$ cat config.mk
export PLATFORM = asap7
export DESIGN_NAME = mips_multicycle_ctrl
export DESIGN_NICKNAME = d
export VERILOG_FILES = /design/src/rtl/mips_ctrl_pkg.sv /design/src/rtl/mips_alu_dec.sv /design/src/rtl/mips_multicycle_ctrl.sv
export SDC_FILE = /design/constraint.sdc
export NUM_CORES = 1
export LEC_CHECK = 0
export BUFFER_PORTS_ARGS = -buffer_cell BUFx3_ASAP7_75t_R
export CORE_MARGIN = 1.2
export CORE_UTILIZATION = 45
export CORNER = BC
export CTS_CLUSTER_SIZE = 14
export DETAILED_ROUTE_END_ITERATION = 10
export GPL_TIMING_DRIVEN = 1
export PLACE_DENSITY = 0.81
export SLEW_MARGIN = 20
export SYNTH_ARGS = -nofsm -noshare
export SYNTH_HDL_FRONTEND = slang
export SYNTH_HIERARCHICAL = 1
export SYNTH_MINIMUM_KEEP_SIZE = 0
export SYNTH_SLANG_ARGS = --single-unit
$ cat constraint.sdc
# times in ps, capacitances in fF
create_clock -name clk -period 497 [get_ports clk]
set_clock_uncertainty 20 [all_clocks]
set_input_delay 0 -clock clk [delete_from_list [all_inputs] [get_ports clk]]
set_output_delay 0 -clock clk [all_outputs]
set_load 0.5 [all_outputs]
$ cat src/rtl/mips_ctrl_pkg.sv
// -----------------------------------------------------------------------------
// mips_ctrl_pkg
// Shared definitions for the multicycle MIPS control unit:
//   - statetype : 4-bit base state encoding (zero-extended to STATE_W at the top)
//   - opcode / funct field values decoded by the controller
//   - 3-bit ALU control codes driven onto alucontrol
//   - aluop_t   : how the ALU decoder should pick the ALU operation
// Optional feature macro used by the design: MIPS_CTRL_JAL_EN.
// -----------------------------------------------------------------------------
package mips_ctrl_pkg;

  typedef enum logic [3:0] {
    FETCH   = 4'd0,
    DECODE  = 4'd1,
    MEMADR  = 4'd2,
    MEMRD   = 4'd3,
    MEMWB   = 4'd4,
    MEMWR   = 4'd5,
    RTYPE   = 4'd6,
    ALUWB   = 4'd7,
    BRANCH  = 4'd8,
    IMMEX   = 4'd9,
    IMMWB   = 4'd10,
    JUMP    = 4'd11,
    ILLEGAL = 4'd12,
    JAL     = 4'd13
  } statetype;

  // Opcodes (IR[31:26])
  localparam logic [5:0] OP_RTYPE = 6'b000000;
  localparam logic [5:0] OP_LW    = 6'b100011;
  localparam logic [5:0] OP_SW    = 6'b101011;
  localparam logic [5:0] OP_BEQ   = 6'b000100;
  localparam logic [5:0] OP_BNE   = 6'b000101;
  localparam logic [5:0] OP_ADDI  = 6'b001000;
  localparam logic [5:0] OP_ANDI  = 6'b001100;
  localparam logic [5:0] OP_ORI   = 6'b001101;
  localparam logic [5:0] OP_SLTI  = 6'b001010;
  localparam logic [5:0] OP_J     = 6'b000010;
  localparam logic [5:0] OP_JAL   = 6'b000011;

  // R-type funct codes (IR[5:0])
  localparam logic [5:0] F_ADD = 6'b100000;
  localparam logic [5:0] F_SUB = 6'b100010;
  localparam logic [5:0] F_AND = 6'b100100;
  localparam logic [5:0] F_OR  = 6'b100101;
  localparam logic [5:0] F_XOR = 6'b100110;
  localparam logic [5:0] F_NOR = 6'b100111;
  localparam logic [5:0] F_SLT = 6'b101010;

  // ALU control codes
  localparam logic [2:0] ALUC_AND = 3'b000;
  localparam logic [2:0] ALUC_OR  = 3'b001;
  localparam logic [2:0] ALUC_ADD = 3'b010;
  localparam logic [2:0] ALUC_XOR = 3'b011;
  localparam logic [2:0] ALUC_NOR = 3'b100;
  localparam logic [2:0] ALUC_SUB = 3'b110;
  localparam logic [2:0] ALUC_SLT = 3'b111;

  typedef enum logic [1:0] {
    ALU_ADD   = 2'd0,
    ALU_SUB   = 2'd1,
    ALU_FUNCT = 2'd2,
    ALU_IMM   = 2'd3
  } aluop_t;

endpackage

$ cat src/rtl/mips_alu_dec.sv
// -----------------------------------------------------------------------------
// mips_alu_dec
// Combinational ALU decoder for the multicycle MIPS controller.
// Ports:
//   aluop      in  aluop_t  operation class requested by the FSM
//   funct      in  6        IR[5:0], used when aluop = ALU_FUNCT
//   opcode     in  6        IR[31:26], used when aluop = ALU_IMM
//   alucontrol out 3        ALU control code
//   imm_zext   out 1        zero-extend the immediate (andi/ori)
//   funct_ok   out 1        funct is one of the supported R-type operations
// -----------------------------------------------------------------------------
module mips_alu_dec
  import mips_ctrl_pkg::*;
(
  input  aluop_t      aluop,
  input  logic [5:0]  funct,
  input  logic [5:0]  opcode,
  output logic [2:0]  alucontrol,
  output logic        imm_zext,
  output logic        funct_ok
);

  logic [2:0] funct_code;
  logic [2:0] imm_code;
  logic       imm_is_logical;

  // Funct decode is computed unconditionally so the FSM can reject an
  // unsupported R-type instruction while it is in RTYPE.
  // NOTE: every output of a combinational block gets a default before the
  // case statement; a path that leaves one unassigned would infer a latch.
  always_comb begin
    funct_code = ALUC_ADD;
    funct_ok   = 1'b1;
    case (funct)
      F_ADD:   funct_code = ALUC_ADD;
      F_SUB:   funct_code = ALUC_SUB;
      F_AND:   funct_code = ALUC_AND;
      F_OR:    funct_code = ALUC_OR;
      F_XOR:   funct_code = ALUC_XOR;
      F_NOR:   funct_code = ALUC_NOR;
      F_SLT:   funct_code = ALUC_SLT;
      default: funct_ok   = 1'b0;
    endcase
  end

  always_comb begin
    imm_code       = ALUC_ADD;
    imm_is_logical = 1'b0;
    case (opcode)
      OP_ADDI: imm_code = ALUC_ADD;
      OP_ANDI: begin
        imm_code       = ALUC_AND;
        imm_is_logical = 1'b1;
      end
      OP_ORI: begin
        imm_code       = ALUC_OR;
        imm_is_logical = 1'b1;
      end
      OP_SLTI: imm_code = ALUC_SLT;
      default: imm_code = ALUC_ADD;
    endcase
  end

  always_comb begin
    alucontrol = ALUC_ADD;
    imm_zext   = 1'b0;
    case (aluop)
      ALU_ADD:   alucontrol = ALUC_ADD;
      ALU_SUB:   alucontrol = ALUC_SUB;
      ALU_FUNCT: alucontrol = funct_code;
      ALU_IMM: begin
        alucontrol = imm_code;
        imm_zext   = imm_is_logical;
      end
      default:   alucontrol = ALUC_ADD;
    endcase
  end

endmodule

$ cat src/rtl/mips_multicycle_ctrl.sv
// -----------------------------------------------------------------------------
// mips_multicycle_ctrl
// Moore-style control FSM for a shared-memory multicycle MIPS datapath with a
// variable-latency memory handshake (mem_ready), immediate ALU ops, beq/bne,
// j, and an illegal-instruction trap with a saturating counter.
// Optional feature: define MIPS_CTRL_JAL_EN to add the JAL state (13).
// Parameters: STATE_W (>=4), ALUCTL_W (>=3), ILL_CNT_W.
// Ports:
//   clk, reset (async, active-high)
//   opcode, funct       instruction fields from IR
//   zero                ALU zero flag (branch qualification)
//   mem_ready           memory completes the current access this cycle
//   state_o             current state, zero-extended to STATE_W
//   iord, alusrca, alusrcb, alucontrol, imm_zext, regdst, memtoreg, pcsrc
//                       datapath mux selects / ALU control
//   irwrite, memwrite, regwrite, pcen
//                       datapath enables, forced low while reset is high
//   illegal, ill_count  trap pulse and saturating trap counter
// -----------------------------------------------------------------------------
module mips_multicycle_ctrl
  import mips_ctrl_pkg::*;
#(
  parameter int STATE_W   = 5,
  parameter int ALUCTL_W  = 3,
  parameter int ILL_CNT_W = 8
) (
  input  logic                 clk,
  input  logic                 reset,
  input  logic [5:0]           opcode,
  input  logic [5:0]           funct,
  input  logic                 zero,
  input  logic                 mem_ready,
  output logic [STATE_W-1:0]   state_o,
  output logic                 iord,
  output logic                 alusrca,
  output logic [1:0]           alusrcb,
  output logic [ALUCTL_W-1:0]  alucontrol,
  output logic                 imm_zext,
  output logic                 irwrite,
  output logic                 memwrite,
  output logic                 regwrite,
  output logic [1:0]           regdst,
  output logic [1:0]           memtoreg,
  output logic [1:0]           pcsrc,
  output logic                 pcen,
  output logic                 illegal,
  output logic [ILL_CNT_W-1:0] ill_count
);

  statetype   state, next_state;
  aluop_t     aluop;
  logic [2:0] alu_code;
  logic       funct_ok;
  logic       pcwrite, branch, is_bne;
  logic       irwrite_s, memwrite_s, regwrite_s, illegal_s;

  mips_alu_dec u_alu_dec (
    .aluop      (aluop),
    .funct      (funct),
    .opcode     (opcode),
    .alucontrol (alu_code),
    .imm_zext   (imm_zext),
    .funct_ok   (funct_ok)
  );

  // NOTE: state is updated with non-blocking assignments so every flop
  // samples the pre-edge value of its inputs regardless of block ordering.
  always_ff @(posedge clk or posedge reset) begin
    if (reset) state <= FETCH;
    else       state <= next_state;
  end

  always_ff @(posedge clk or posedge reset) begin
    if (reset) begin
      ill_count <= '0;
    end else if (state == ILLEGAL && ill_count != '1) begin
      ill_count <= ill_count + ILL_CNT_W'(1);
    end
  end

  always_comb begin
    next_state = FETCH;
    iord       = 1'b0;
    alusrca    = 1'b0;
    alusrcb    = 2'd0;
    aluop      = ALU_ADD;
    regdst     = 2'd0;
    memtoreg   = 2'd0;
    pcsrc      = 2'd0;
    irwrite_s  = 1'b0;
    memwrite_s = 1'b0;
    regwrite_s = 1'b0;
    pcwrite    = 1'b0;
    branch     = 1'b0;
    illegal_s  = 1'b0;

    case (state)
      FETCH: begin
        alusrcb    = 2'd1;
        irwrite_s  = mem_ready;
        pcwrite    = mem_ready;
        next_state = mem_ready ? DECODE : FETCH;
      end
      DECODE: begin
        alusrcb = 2'd3;
        case (opcode)
          OP_RTYPE:                          next_state = RTYPE;
          OP_LW, OP_SW:                      next_state = MEMADR;
          OP_BEQ, OP_BNE:                    next_state = BRANCH;
          OP_ADDI, OP_ANDI, OP_ORI, OP_SLTI: next_state = IMMEX;
          OP_J:                              next_state = JUMP;
`ifdef MIPS_CTRL_JAL_EN
          OP_JAL:                            next_state = JAL;
`else
          OP_JAL:                            next_state = ILLEGAL;
`endif
          default:                           next_state = ILLEGAL;
        endcase
      end
      MEMADR: begin
        alusrca    = 1'b1;
        alusrcb    = 2'd2;
        next_state = (opcode == OP_LW) ? MEMRD : MEMWR;
      end
      MEMRD: begin
        iord       = 1'b1;
        next_state = mem_ready ? MEMWB : MEMRD;
      end
      MEMWB: begin
        memtoreg   = 2'd1;
        regwrite_s = 1'b1;
        next_state = FETCH;
      end
      MEMWR: begin
        // The write strobe stays up for the whole access; memory latches it
        // on the cycle it raises mem_ready.
        iord       = 1'b1;
        memwrite_s = 1'b1;
        next_state = mem_ready ? FETCH : MEMWR;
      end
      RTYPE: begin
        alusrca    = 1'b1;
        aluop      = ALU_FUNCT;
        next_state = funct_ok ? ALUWB : ILLEGAL;
      end
      ALUWB: begin
        regdst     = 2'd1;
        regwrite_s = 1'b1;
        next_state = FETCH;
      end
      BRANCH: begin
        alusrca    = 1'b1;
        aluop      = ALU_SUB;
        pcsrc      = 2'd1;
        branch     = 1'b1;
        next_state = FETCH;
      end
      IMMEX: begin
        alusrca    = 1'b1;
        alusrcb    = 2'd2;
        aluop      = ALU_IMM;
        next_state = IMMWB;
      end
      IMMWB: begin
        regwrite_s = 1'b1;
        next_state = FETCH;
      end
      JUMP: begin
        pcsrc      = 2'd2;
        pcwrite    = 1'b1;
        next_state = FETCH;
      end
      ILLEGAL: begin
        illegal_s  = 1'b1;
        next_state = FETCH;
      end
`ifdef MIPS_CTRL_JAL_EN
      JAL: begin
        regdst     = 2'd2;
        memtoreg   = 2'd2;
        regwrite_s = 1'b1;
        pcsrc      = 2'd2;
        pcwrite    = 1'b1;
        next_state = FETCH;
      end
`endif
      default: next_state = FETCH;
    endcase
  end

  // bne takes the branch when the operands differ, i.e. when zero is low.
  assign is_bne = (opcode == OP_BNE);

  // Reset forces the state to FETCH asynchronously, but FETCH enables follow
  // mem_ready combinationally, so the enables are also masked by reset itself.
  assign irwrite  = irwrite_s  & ~reset;
  assign memwrite = memwrite_s & ~reset;
  assign regwrite = regwrite_s & ~reset;
  assign illegal  = illegal_s  & ~reset;
  assign pcen     = (pcwrite | (branch & (zero ^ is_bne))) & ~reset;

  assign state_o    = STATE_W'(state);
  assign alucontrol = ALUCTL_W'(alu_code);

endmodule

---- After elaboration in Yosys (flattened, before gate mapping) ----
Index checks and enable logic that the tools add are counted.
operators by class
  add/subtract/negate cells ............... 1
  equal/unequal tests ..................... 32
  multiplexer cells ....................... 26
  bitwise logic cells ..................... 9
  reduce and logical (&&, ||, !) cells .... 13
operators by type and width
  cell                                            count
  == test 6 bit (second input constant)           9
  case mux 4 bit (7 select lines)                 1
  == test 6 x 4 -> 1 bit (second input constant)  4
  == test 4 bit (second input constant)           5
  case mux 4 bit (5 select lines)                 1
  case mux 3 bit (6 select lines)                 1
  == test 4 x 3 -> 1 bit (second input constant)  4
  2-to-1 mux 1 bit                                13
  == test 6 x 3 -> 1 bit (second input constant)  2
  case mux 2 bit (3 select lines)                 2
  case mux 3 bit (4 select lines)                 1
  OR reduction 2 bit                              5
  2-to-1 mux 3 bit                                3
  case mux 3 bit (3 select lines)                 1
  adder 8 x 1 -> 8 bit (second input constant)    1
  == test 4 x 2 -> 1 bit (second input constant)  2
  inequality test 8 bit (second input constant)   1
  OR reduction 4 bit                              2
  OR reduction 7 bit                              1
  AND 1 bit                                       6
  == test 6 x 2 -> 1 bit (second input constant)  1
  zero test 6 bit                                 1
  == test 2 bit (second input constant)           2
  == test 4 x 1 -> 1 bit (second input constant)  1
  11 further kinds                                11
word-level totals
  register bits after elaboration ......... 12
  output and inout bits ................... 32
  word-level logic and storage cells ...... 83

---- Depth between registers and ports, before layout ----
Gate-level depths: netlist (run 1).
  depth after elaboration ................. 5
  mapped depth ............................ 9
  depth with buffers taken out ............ 8

---- Hierarchy ----
Netlist (run 1), hierarchy kept.
by module, submodules not included
  module                instances  cells an instance  area an instance (um2)  sequential area each (um2)
  mips_multicycle_ctrl  1          130                15.105                  4.549
  mips_alu_dec          1          30                 2.858                   0.000

---- Worst setup path after synthesis (run 1) ----
OpenSTA, ideal clock, no wires.
  path type ............................... flip-flop to output port
  start ................................... register state[1]
  end ..................................... output port alucontrol[0]
  data arrival time ....................... 219.1 ps
  data required time ...................... 477.0 ps
  setup slack ............................. 257.9 ps
  stages on the path, launching flop included .. 10
  buffers on the path ..................... 2
  path through ............................ DFFASRHQNx1 -> BUFx2 -> AND3x1 -> BUFx3 -> AND2x2 -> OR2x2 -> AND2x4 -> AND5x2 -> AO32x1 -> AO21x2
on the way
  cells in the longest elaborated chain, start to end .. 4
  elaborated cells on any way between the ends .. 9
  those cells by class .................... eq/ne (6); mux (2); reduce/logical (1)
RTL lines
  element                                                         line                        RTL
  start, declared                                                 mips_multicycle_ctrl.sv:50  statetype state, next_state;
  start signal, assigned                                          mips_multicycle_ctrl.sv:70  else state <= next_state;
  == test 4 bit / == test 4 x 3 -> 1 bit (equally long branches)  mips_multicycle_ctrl.sv:97  case (state)
  case mux 2 bit (3 select lines) *                               mips_multicycle_ctrl.sv:97
  via aluop[0]                                                    mips_multicycle_ctrl.sv:51  aluop_t aluop;
  == test 2 bit, or another cell as far along                     mips_alu_dec.sv:67          case (aluop)
  case mux 3 bit (4 select lines) *                               mips_alu_dec.sv:67
  end, declared                                                   mips_multicycle_ctrl.sv:37  output logic [ALUCTL_W-1:0] alucontrol,
The timed path passes the listed nets; every way through them passes the cells marked *.

---- Final worst setup path (run 1) ----
  start ................................... register state[3]
  end ..................................... output port alucontrol[0]
The elaborated chain is that of the path after synthesis.

==> metrics.md, run 1 <==
| Metric | Value |
|---|---|
| Status | `finished clean` |
| Synth Instances | `160` |
| Power Dens Cells | `roughly 8700 nW/um2` |
| Worst slew margin | `between 70% and 80%` |
| Top cells by area, synth | `DFFASRHQNx1 (25%), AND3x1 (7.3%), AND2x2 (6.8%), INVx1 (5.8%), AO21x1 (5.4%)` |
| Vias in the first global route | `around 1600` |
| Sink Count | `12` |
| Sequential fraction of the synthesis area | `about a quarter` |
| Crit path max-delay family | `simple AND/OR/NAND/NOR gates` |
| Area of the multi-input gates | `11.3 um2` |
| FF+latch area | `approximately 4.5 um2` |
| Slew Limit Fails | `0` |
| WP depth | `9` |
| Tcrit/Tclk final | `between 60 and 70%` |
| M3 WL | `about 200 um` |
| Measured slew at the worst slew-check pin | `approximately 90 ps` |
| Total Nets Final | `252` |
| CTS buffer count | `3` |
| CP max stage delay | `around 71 ps` |
| Ant diodes | `0` |
| Post-synth top area share | `about a quarter` |
| Arr. time, crit path | `roughly 300 ps` |
| Non-Filler Instances | `279` |
| WL/cell | `roughly 1.5 um` |
| Final core utilization | `about 67%` |
| TritonCTS clock tree | `done` |
| IO Port Bufs | `44` |
| Gr usage total | `under 10%` |
| Crit path buf inv count | `2` |
| # IOs | `48` |
| Reg-to-reg endpoint | `state[1]` |
| Critical path's slowest cell | `DFFASRHQNx1` |
| # Max-Cap Violations | `0` |
| Routed length on M4 | `roughly 37 um` |
| CTS clk-pin slew, worst paths | `~17 ps` |
| DR iter-0 viols | `32` |
| Via count | `1684` |
| DRT M2 WL | `145 um` |
| DRC Markers | `0` |
| Max IR drop VDD | `around 2.4 mV` |
| Grt total ovfl | `0` |
| Longest Clk Path Bufs | `2` |
| Area after DPL | `between 20 and 25 um2` |
| Setup crit end kind | `output pin` |
| Startpoint types | `register` |
| Fin area | `25.0 um2` |
| Leakage | `between 15 and 20 nW` |
| Detailed Routing Iterations Pass 1 | `2` |
| Synth warn | `33` |
| CP cell instances | `INVx1 -> AND3x1 -> AND2x2 -> OR2x2 -> AND2x4 -> AND5x2 -> AO32x1 -> AO21x2 -> BUFx3` |
| FF-to-FF path depth | `6` |
| Synth cell types | `34` |
| Hold Fails Final Rpt | `0` |
| CP required | `about 480 ps` |
| Synth area leader | `DFFASRHQNx1` |
| Setup violators final | `0` |
| Final Worst Setup Slack | `between 150 and 200 ps` |
| CTS root buffer | `BUFx2` |
| Worst R2R Setup Slack | `roughly 260 ps` |
| Worst setup path class | `register to output pin` |
| Setup_tns | `0 ps` |
| FP Rows | `22` |
| HPWL Detailed | `between 300 and 400 um` |
| Fillers | `approximately 230` |
| Core Area | `~37 um2` |
| Worst hold path class | `input port to asynchronous set/reset pin` |
| Gpl congestion | `between 0.4 and 0.5` |
| Share of cells above drive strength 1 | `a little under half` |
| Highest Signal Layer | `M5` |
| RSZ-0062 raised after global routing | `false` |
| Synth-to-Final Area Change | `39.1%` |
| Post-route ant nets | `0` |
| Vias per Instance | `6.04` |
| Die height | `between 8 and 9 um` |
| # resized after CTS | `0` |
| FF-to-FF Start | `state[3]` |
| Syn avg cell area | `0.112 um2` |
| Post CTS Setup Buffer Count | `0` |
| DIE AREA | `approximately 76 um2` |
| Yosys reg bits | `12` |
| Routed WL | `around 400 um` |
| Largest net degree at the start of global routing | `17` |
| Cell area after synthesis | `18.0 um2` |
| Fmax | `between 3000 and 4000 MHz` |
| DP Worst Slack | `approximately 210 ps` |
| Fin crit period | `322 ps` |
| First-pass GRT wire length | `around 700 um` |
| H-tree Lvls | `1` |
| Die width | `8.72 um` |
| Max FO, Critical Path | `15` |
| Initial Util | `roughly half` |
| DP Cell Count | `252` |
| Worst-skew pair later-pin latency | `about 30 ps` |
==> area by class of cell <==
class,count,area share [%]
multi-input combinational,110,45.4
clock buffer,4,1.58
timing repair buffer,67,22.1
tie,15,2.63
sequential,12,18.2
tap,44,5.13
inverter,27,4.96
==> cells in the final DEF, fill, tap and decap left out, types with 4 or more instances in the layout <==
cell / count
OA21x2: 7
NOR2x1: 7
AO21x1: 11
OR3x1: 7
AND2x2: 14
AO32x1: 4
NAND2x1: 8
BUFx3: 44
INVx1: 24
BUFx2: 26
DFFASRHQNx1: 12
XNOR2x2: 4
TIEHIx1: 12
AND3x1: 15
OR2x2: 4
OR4x1: 6
==> layer usage <==
layer	up-vias	track usage (%)
M7	-	0
M6	0	0
M5	0	3.43
M4	35	2.34
M3	106	13.1
M2	860	14.6
M1	683	-
==> flip-flops by register name, indices dropped and copies added, names as in the netlist <==
name       count
ill_count      8
state          4
==> synth_stat cells (all sizes together) <==
| master | n |
|---|---|
| AO22 | 1 |
| OR4 | 7 |
| XOR2 | 1 |
| AND2 | 16 |
| AND5 | 3 |
| TIEHI | 1 |
| OAI22 | 1 |
| BUF | 9 |
| NOR3 | 1 |
| AO221 | 3 |
| AND4 | 3 |
| OA211 | 3 |
| NOR2 | 7 |
| AO32 | 4 |
| AO21 | 12 |
| TIELO | 1 |
| OR3 | 7 |
| NAND2 | 8 |
| AND3 | 15 |
| OR2 | 4 |
| OA21 | 7 |
| AOI211 | 1 |
| OAI21 | 2 |
| INV | 27 |
| XNOR2 | 4 |
| DFFASRHQN | 12 |
==> per-stage QoR <==
stage	power, mW	hold slack, ps
6_report	0.216	6.31
5_1_grt	0.226	7.14
4_1_cts	0.217	5.58
3_5_place_dp	0.177	4.37
3_3_place_gp	0.177	4.22
2_1_floorplan	0.141	-15.1
==> how the worst max path moves through the flow <==
stage / startpoint / endpoint / slack [ps]
3_3_place_gp: state[3] / alucontrol[0] / 215
6_report: state[3] / alucontrol[0] / 175
5_1_grt: state[3] / alucontrol[0] / 164
2_1_floorplan: state[1] / alucontrol[0] / 258
3_5_place_dp: state[3] / alucontrol[0] / 212
4_1_cts: state[3] / alucontrol[0] / 176
==> worst register-to-register path: stages, from the launching register on <==
cell and delay, ps:
DFFASRHQNx1 71, INVx1 30, AND3x1 37, AND2x2 24, OR2x2 14, AO221x1 14
BUFx2 13
==> timing repair <==
| action | 4_1_cts | 5_1_grt |
|---|---|---|
| hold endpoints to repair | 16 | 0 |
| hold buffers | 23 | 0 |
| setup endpoints to repair | 0 | 0 |
==> kinds of logic (layout without fill, tap and decap cells) <==
group / after synthesis / in the layout / share of synthesized area, %
flip-flops: 12 / 12 / 25.3
AND/OR/NAND/NOR: 71 / 71 / 38.0
other: 2 / 15 / 0.487
buffers and inverters: 36 / 98 / 11.0
XOR/XNOR: 5 / 5 / 4.46
AO/OA/AOI/OAI: 34 / 34 / 20.7
==> power by group <==
part / internal (mW) / leakage (nW) / total, mW / switching [mW]
logic: 0.0785 / 13.5 / 0.128 / 0.0491
clock network: 0.0171 / 0.283 / 0.0292 / 0.0121
registers: 0.0373 / 1.26 / 0.0596 / 0.0223
Power figures use the tool's default switching activity.
==> run 2, diff against run 1 <==
Clock period 497 ps to 304 ps, I/O delays scaled along.
==> metrics.md, run 2 (synthesis gave the netlist of run 1 again) <==
| Metric | Value |
|---|---|
| Status | `finished clean` |
| Max IR drop VDD | `3.88 mV (+60%)` |
| HPWL Detailed | `312 um (+0.29%)` |
| Post CTS Setup Buffer Count | `0 (unchanged)` |
| Setup violators final | `0 (unchanged)` |
| Largest net degree at the start of global routing | `16 (-1)` |
| Vias per Instance | `6.01 (-0.48%)` |
| Sink Count | `12 (unchanged)` |
| Worst R2R Setup Slack | `76 ps (-187 ps)` |
| Slew Limit Fails | `0 (unchanged)` |
| CTS buffer count | `3 (unchanged)` |
| FF-to-FF Start | `state[0]` |
| P_sw | `0.137 mW (+65%)` |
| Die height | `8.72 um (unchanged)` |
| Core Area | `37.2 um2 (unchanged)` |
| Ant diodes | `0 (unchanged)` |
| Hold Fails Final Rpt | `0 (unchanged)` |
| CP required | `284 ps (-193 ps)` |
| Commonest non-fill, non-tap cells in the layout | `BUFx3 (48), BUFx2 (26), INVx1 (24)` |
| Combinational power share | `64.1% (+5.2 points)` |
| DR iter-0 viols | `38 (+19%)` |
| Worst setup path class | `register to output pin` |
| FF-to-FF path depth | `5 (-1)` |
| Largest register FFs | `8 (unchanged)` |
| Grt total ovfl | `0 (unchanged)` |
| Gr usage total | `6.50% (-0.35 points)` |
| Tcrit/Tclk final | `between 90% and 100%` |
| Fin crit period | `approximately 290 ps` |
| Gpl congestion | `0.503 (+1.1%)` |
| # resized after CTS | `0 (unchanged)` |
| H-tree Lvls | `1 (unchanged)` |
| Share of cells above drive strength 1 | `48.5% (+0.88 points)` |
| Total Nets Final | `256 (+1.6%)` |
| Vias in the first global route | `1582 (-2.0%)` |
| Max FO, Critical Path | `11 (-4)` |
| Synth-to-Final Area Change | `41.1%` |
| Routed length on M4 | `26 um (-30%)` |
| DRC Markers | `0 (unchanged)` |
| Hold slack final | `6.40 ps (+0.0898 ps)` |
| Detailed Routing Iterations Pass 1 | `3 (+1)` |
| Post-route ant nets | `0 (unchanged)` |
| Net Sw Frac | `38.0% (-0.60 points)` |
| Power Dens Cells | `14300 nW/um2 (+65%)` |
| Leakage | `15.5 nW (+2.8%)` |
| # Max-Cap Violations | `0 (unchanged)` |
| Internal | `0.224 mW (+69%)` |
| CTS clk-pin slew, worst paths | `17 ps (about the same)` |
| Largest Register | `ill_count` |
| DIE AREA | `76.0 um2 (unchanged)` |
| Setup_tns | `0 ps (unchanged)` |
| M3 WL | `203 um (+2.5%)` |
| Worst hold path class | `input port to asynchronous set/reset pin` |
| CTS root buffer | `BUFx2` |
| CP Capture Point | `alucontrol[0]` |
| Worst slew margin | `78.8% (+7.0 points)` |
| IO Port Bufs | `44 (unchanged)` |
| # IOs | `48 (unchanged)` |
| Measured slew at the worst slew-check pin | `67.8 ps (-22.3 ps)` |
| Reg-to-reg endpoint | `ill_count[6]` |
| Commonest non-fill, non-tap cell in the layout | `BUFx3` |
| Arr. time, crit path | `267 ps (-35 ps)` |
| Worst-skew pair later-pin latency | `30 ps (about the same)` |
| Power share of the clock group | `13.2% (-0.3 points)` |
| Startpoint types | `register` |
| Flop pwr share | `22.7% (-4.9 points)` |
| RSZ-0062 raised after global routing | `false` |
| TritonCTS clock tree | `done` |
| Via count | `1700 (+0.95%)` |
| Longest Clk Path Bufs | `2 (unchanged)` |
| Fmax | `roughly 3500 MHz` |
| FP Rows | `22 (unchanged)` |
| WL/cell | `1.44 um (-2.4%)` |
| Routed WL | `407 um (-0.97%)` |
| Critical Path Start | `state[0]` |
| Die width | `8.72 um (unchanged)` |
| Largest regs | `ill_count x8, state x4` |
| First-pass GRT wire length | `674 um (-3.7%)` |
| DRT M2 WL | `153 um (+5.5%)` |
| Setup crit end kind | `output pin` |
| Initial Util | `48.3% (unchanged)` |
-- run 2: critical path, stage by stage (launching register included) --
cell and delay (ps):
DFFASRHQNx1 70, AND2x2 33, AND2x2 18, OR2x2 22
AND2x4 17, AND5x2 22, AO32x1 22, AO21x2 18
BUFx3 12
-- run 2: per-stage QoR --
stage	power [mW]	cells	utilization [%]	area, um2	worst slack, ps
after floorplan	0.231	173	-	18.5	64.9
after global placement	0.299	256	62.5	23.3	56.8
after detailed placement	0.298	256	62.5	23.3	54.3
after CTS	0.363	283	68.1	25.3	18.8
after global routing	0.377	283	68.1	25.3	11.0
final	0.362	283	68.1	25.3	17.3
-- run 2: layer usage --
metal  share of wire [%]  vias up  global-route usage [%]
M7                     0        -                       0
M6                     0        0                       0
M5                   5.9        0                    2.71
M4                   6.4       31                    1.65
M3                    50       94                    13.3
M2                    38      885                    13.8
M1                     -      690                       -
-- run 2: worst min-delay path by stage --
stage / startpoint / end / slack (ps)
2_1_floorplan: reset / illegal / -15
6_report: reset / ill_count[0] / 6
5_1_grt: reset / ill_count[1] / 9
3_3_place_gp: reset / ill_count[0] / 4
4_1_cts: reset / ill_count[0] / 6
3_5_place_dp: reset / ill_count[0] / 4
-- run 2: area by class of cell --
class,instances,area (um2)
Fill cell,225,11.9
Multi-Input combinational cell,110,11.3
Timing Repair Buffer,71,5.88
Sequential cell,12,4.55
Tap cell,44,1.28
Inverter,27,1.24
Tie cell,15,0.656
Clock buffer,4,0.394
-- run 2: repair_timing --
action / in CTS / in global routing
setup endpoints to repair: 0 / 0
endpoints found under the hold margin: 16 / 0
hold buffers: 23 / 0
-- run 2: power groups by stage --
stage | logic, mW | clock network (mW) | registers, mW
detailed placement | 0.215 | 0 | 0.0836
floorplan | 0.155 | 0 | 0.0761
CTS | 0.233 | 0.0481 | 0.0825
global route | 0.244 | 0.0500 | 0.0833
finish | 0.232 | 0.0477 | 0.0822
global placement | 0.215 | 0 | 0.0833
==> run 3, diff against run 2 <==
Settings changed: CORE_ASPECT_RATIO set to 0.5.
==> metrics.md, run 3 (synthesis gave the netlist of run 1 again) <==
| Metric | Value |
|---|---|
| CP required | `284 ps (about the same)` |
| Core Area | `35.9 um2 (-3.6%)` |
| H-tree Lvls | `1 (unchanged)` |
| Total Nets Final | `255 (-0.39%)` |
| Vias in the first global route | `1695 (+7.1%)` |
| Max IR drop VDD | `4.14 mV (+6.6%)` |
| Post-route ant nets | `0 (unchanged)` |
| Routed WL | `425 um (+4.4%)` |
| Leakage | `15.4 nW (-0.90%)` |
| CP max stage delay | `72 ps (+2 ps)` |
| Via count | `1719 (+1.1%)` |
| Die height | `6.87 um (-21%)` |
| Longest Clk Path Bufs | `2 (unchanged)` |
| Status | `finished clean` |
| Setup_tns | `0 ps (unchanged)` |
| Hold slack final | `4.03 ps (-2.37 ps)` |
| Setup violators final | `0 (unchanged)` |
| # IOs | `48 (unchanged)` |
| Synth-to-Final Area Change | `38.3%` |
| Commonest non-fill, non-tap cells in the layout | `BUFx3 (47), BUFx2 (26), INVx1 (24)` |
| IO Port Bufs | `44 (unchanged)` |
| Worst slew margin | `77.3% (-1.5 points)` |
| DIE AREA | `77.8 um2 (+2.4%)` |
| Fin crit period | `295 ps (+8.29 ps)` |
| Worst hold path class | `input port to asynchronous set/reset pin` |
| Die width | `11.3 um (+30%)` |
| CTS root buffer | `BUFx2` |
| CP cell instances | `INVx3 -> AND2x2 -> AND2x2 -> OR2x2 -> AND2x4 -> AND5x2 -> AO32x1 -> AO21x2 -> BUFx3` |
| Fmax | `3390 MHz (-2.8%)` |
| Vias per Instance | `6.41 (+6.8%)` |
| Largest register FFs | `8 (unchanged)` |
| TritonCTS clock tree | `done` |
| Hold Fails Final Rpt | `0 (unchanged)` |
| First-pass GRT wire length | `713 um (+5.8%)` |
| Ant diodes | `0 (unchanged)` |
| DP Worst Slack | `47.3 ps (-7.01 ps)` |
| Grt total ovfl | `0 (unchanged)` |
| WL/cell | `1.59 um (+10%)` |
| Max FO, Critical Path | `11 (unchanged)` |
| CTS Hold Bufs | `23 (unchanged)` |
| Slew Limit Fails | `0 (unchanged)` |
| Most used cell, CP | `AND2x2` |
| Sink Count | `12 (unchanged)` |
| Commonest non-fill, non-tap cell in the layout | `BUFx3` |
| Post CTS Setup Buffer Count | `0 (unchanged)` |
| Arr. time, crit path | `275 ps (+8 ps)` |
| Setup crit end kind | `output pin` |
| Final Worst Setup Slack | `9.05 ps (-8.29 ps)` |
| CTS clk-pin slew, worst paths | `18 ps (about the same)` |
| Gpl congestion | `0.527 (+4.9%)` |
| Measured slew at the worst slew-check pin | `72.6 ps (+4.83 ps)` |
| RSZ-0062 raised after global routing | `false` |
| # Max-Cap Violations | `0 (unchanged)` |
| Critical path's slowest cell | `DFFASRHQNx1` |
| Detailed Routing Iterations Pass 1 | `4 (+1)` |
| Tcrit/Tclk final | `97.0% (+2.7 points)` |
| DR iter-0 viols | `40 (+5.3%)` |
| Startpoint types | `register` |
| Largest regs | `ill_count x8, state x4` |
| Worst-skew pair later-pin latency | `31 ps (about the same)` |
| FP Rows | `15 (-32%)` |
| Largest Register | `ill_count` |
| CTS buffer count | `3 (unchanged)` |
| Share of cells above drive strength 1 | `48.3% (-0.22 points)` |
| Gr usage total | `6.83% (+0.34 points)` |
| Pwr Total | `0.364 mW (+0.70%)` |
| Worst setup path class | `register to output pin` |
| DRC Markers | `0 (unchanged)` |
| Crit path buf inv count | `2 (+1)` |
| Power Dens Cells | `14700 nW/um2 (+2.7%)` |
| HPWL Detailed | `320 um (+2.4%)` |
| Crit path max-delay family | `simple AND/OR/NAND/NOR gates` |
| Largest net degree at the start of global routing | `15 (-1)` |
| # resized after CTS | `0 (unchanged)` |
| Initial Util | `50.1% (+1.8 points)` |
-- run 3: cell count changes in the layout (fill, tap and decap cells not counted) --
cell,previous run,this run
BUFx3,48,47
-- run 3: report_power, final --
part	total [mW]	internal, mW	switching [mW]
combinational	0.226	0.134	0.0914
sequential	0.0894	0.0609	0.0284
clock	0.0491	0.0280	0.0211
total	0.364	0.223	0.141
-- run 3: through the flow --
stage / cell area, um2 / util (%) / instances
final: 24.8 / 69.3 / 268
after global routing: 24.8 / 69.3 / 268
after CTS: 24.8 / 69.3 / 268
after detailed placement: 22.8 / 63.5 / 241
after global placement: 22.8 / 63.5 / 241
after floorplan: 18.5 / - / 173
-- run 3: area by class of cell --
class | count | area, um2
multi-input combinational | 110 | 11.3
fill | 208 | 11.0
timing repair buffer | 70 | 5.79
sequential | 12 | 4.55
inverter | 27 | 1.24
tap | 30 | 0.875
tie | 15 | 0.656
clock buffer | 4 | 0.394
-- run 3: final timing paths --
kind                              start       endpoint  slack, ps  cells past startpoint
max                            state[1]  alucontrol[0]          9                      9
min                               reset       state[0]          4                      5
max reg2reg                    state[0]   ill_count[2]         69                      5
min reg2reg                ill_count[7]   ill_count[7]         20                      1
max in group asynchronous         reset   ill_count[1]        244                      5
min in group clk               funct[2]       state[3]          7                      5
-- run 3: tightest hold or removal path, cell delays in order --
cell	delay [ps]
BUFx2	10
BUFx3	12
BUFx2	12
INVx1	13
BUFx2	30
-- run 3: metal layers --
| metal | share of wire [%] | global-route usage (%) | wire (um) | up-vias |
|---|---|---|---|---|
| M7 | 0 | 0 | 0 | - |
| M6 | 0 | 0 | 0 | 0 |
| M5 | 5.2 | 2.20 | 22 | 0 |
| M4 | 13 | 3.41 | 55 | 39 |
| M3 | 50 | 14.7 | 211 | 129 |
| M2 | 32 | 12.8 | 135 | 863 |
| M1 | - | - | - | 688 |
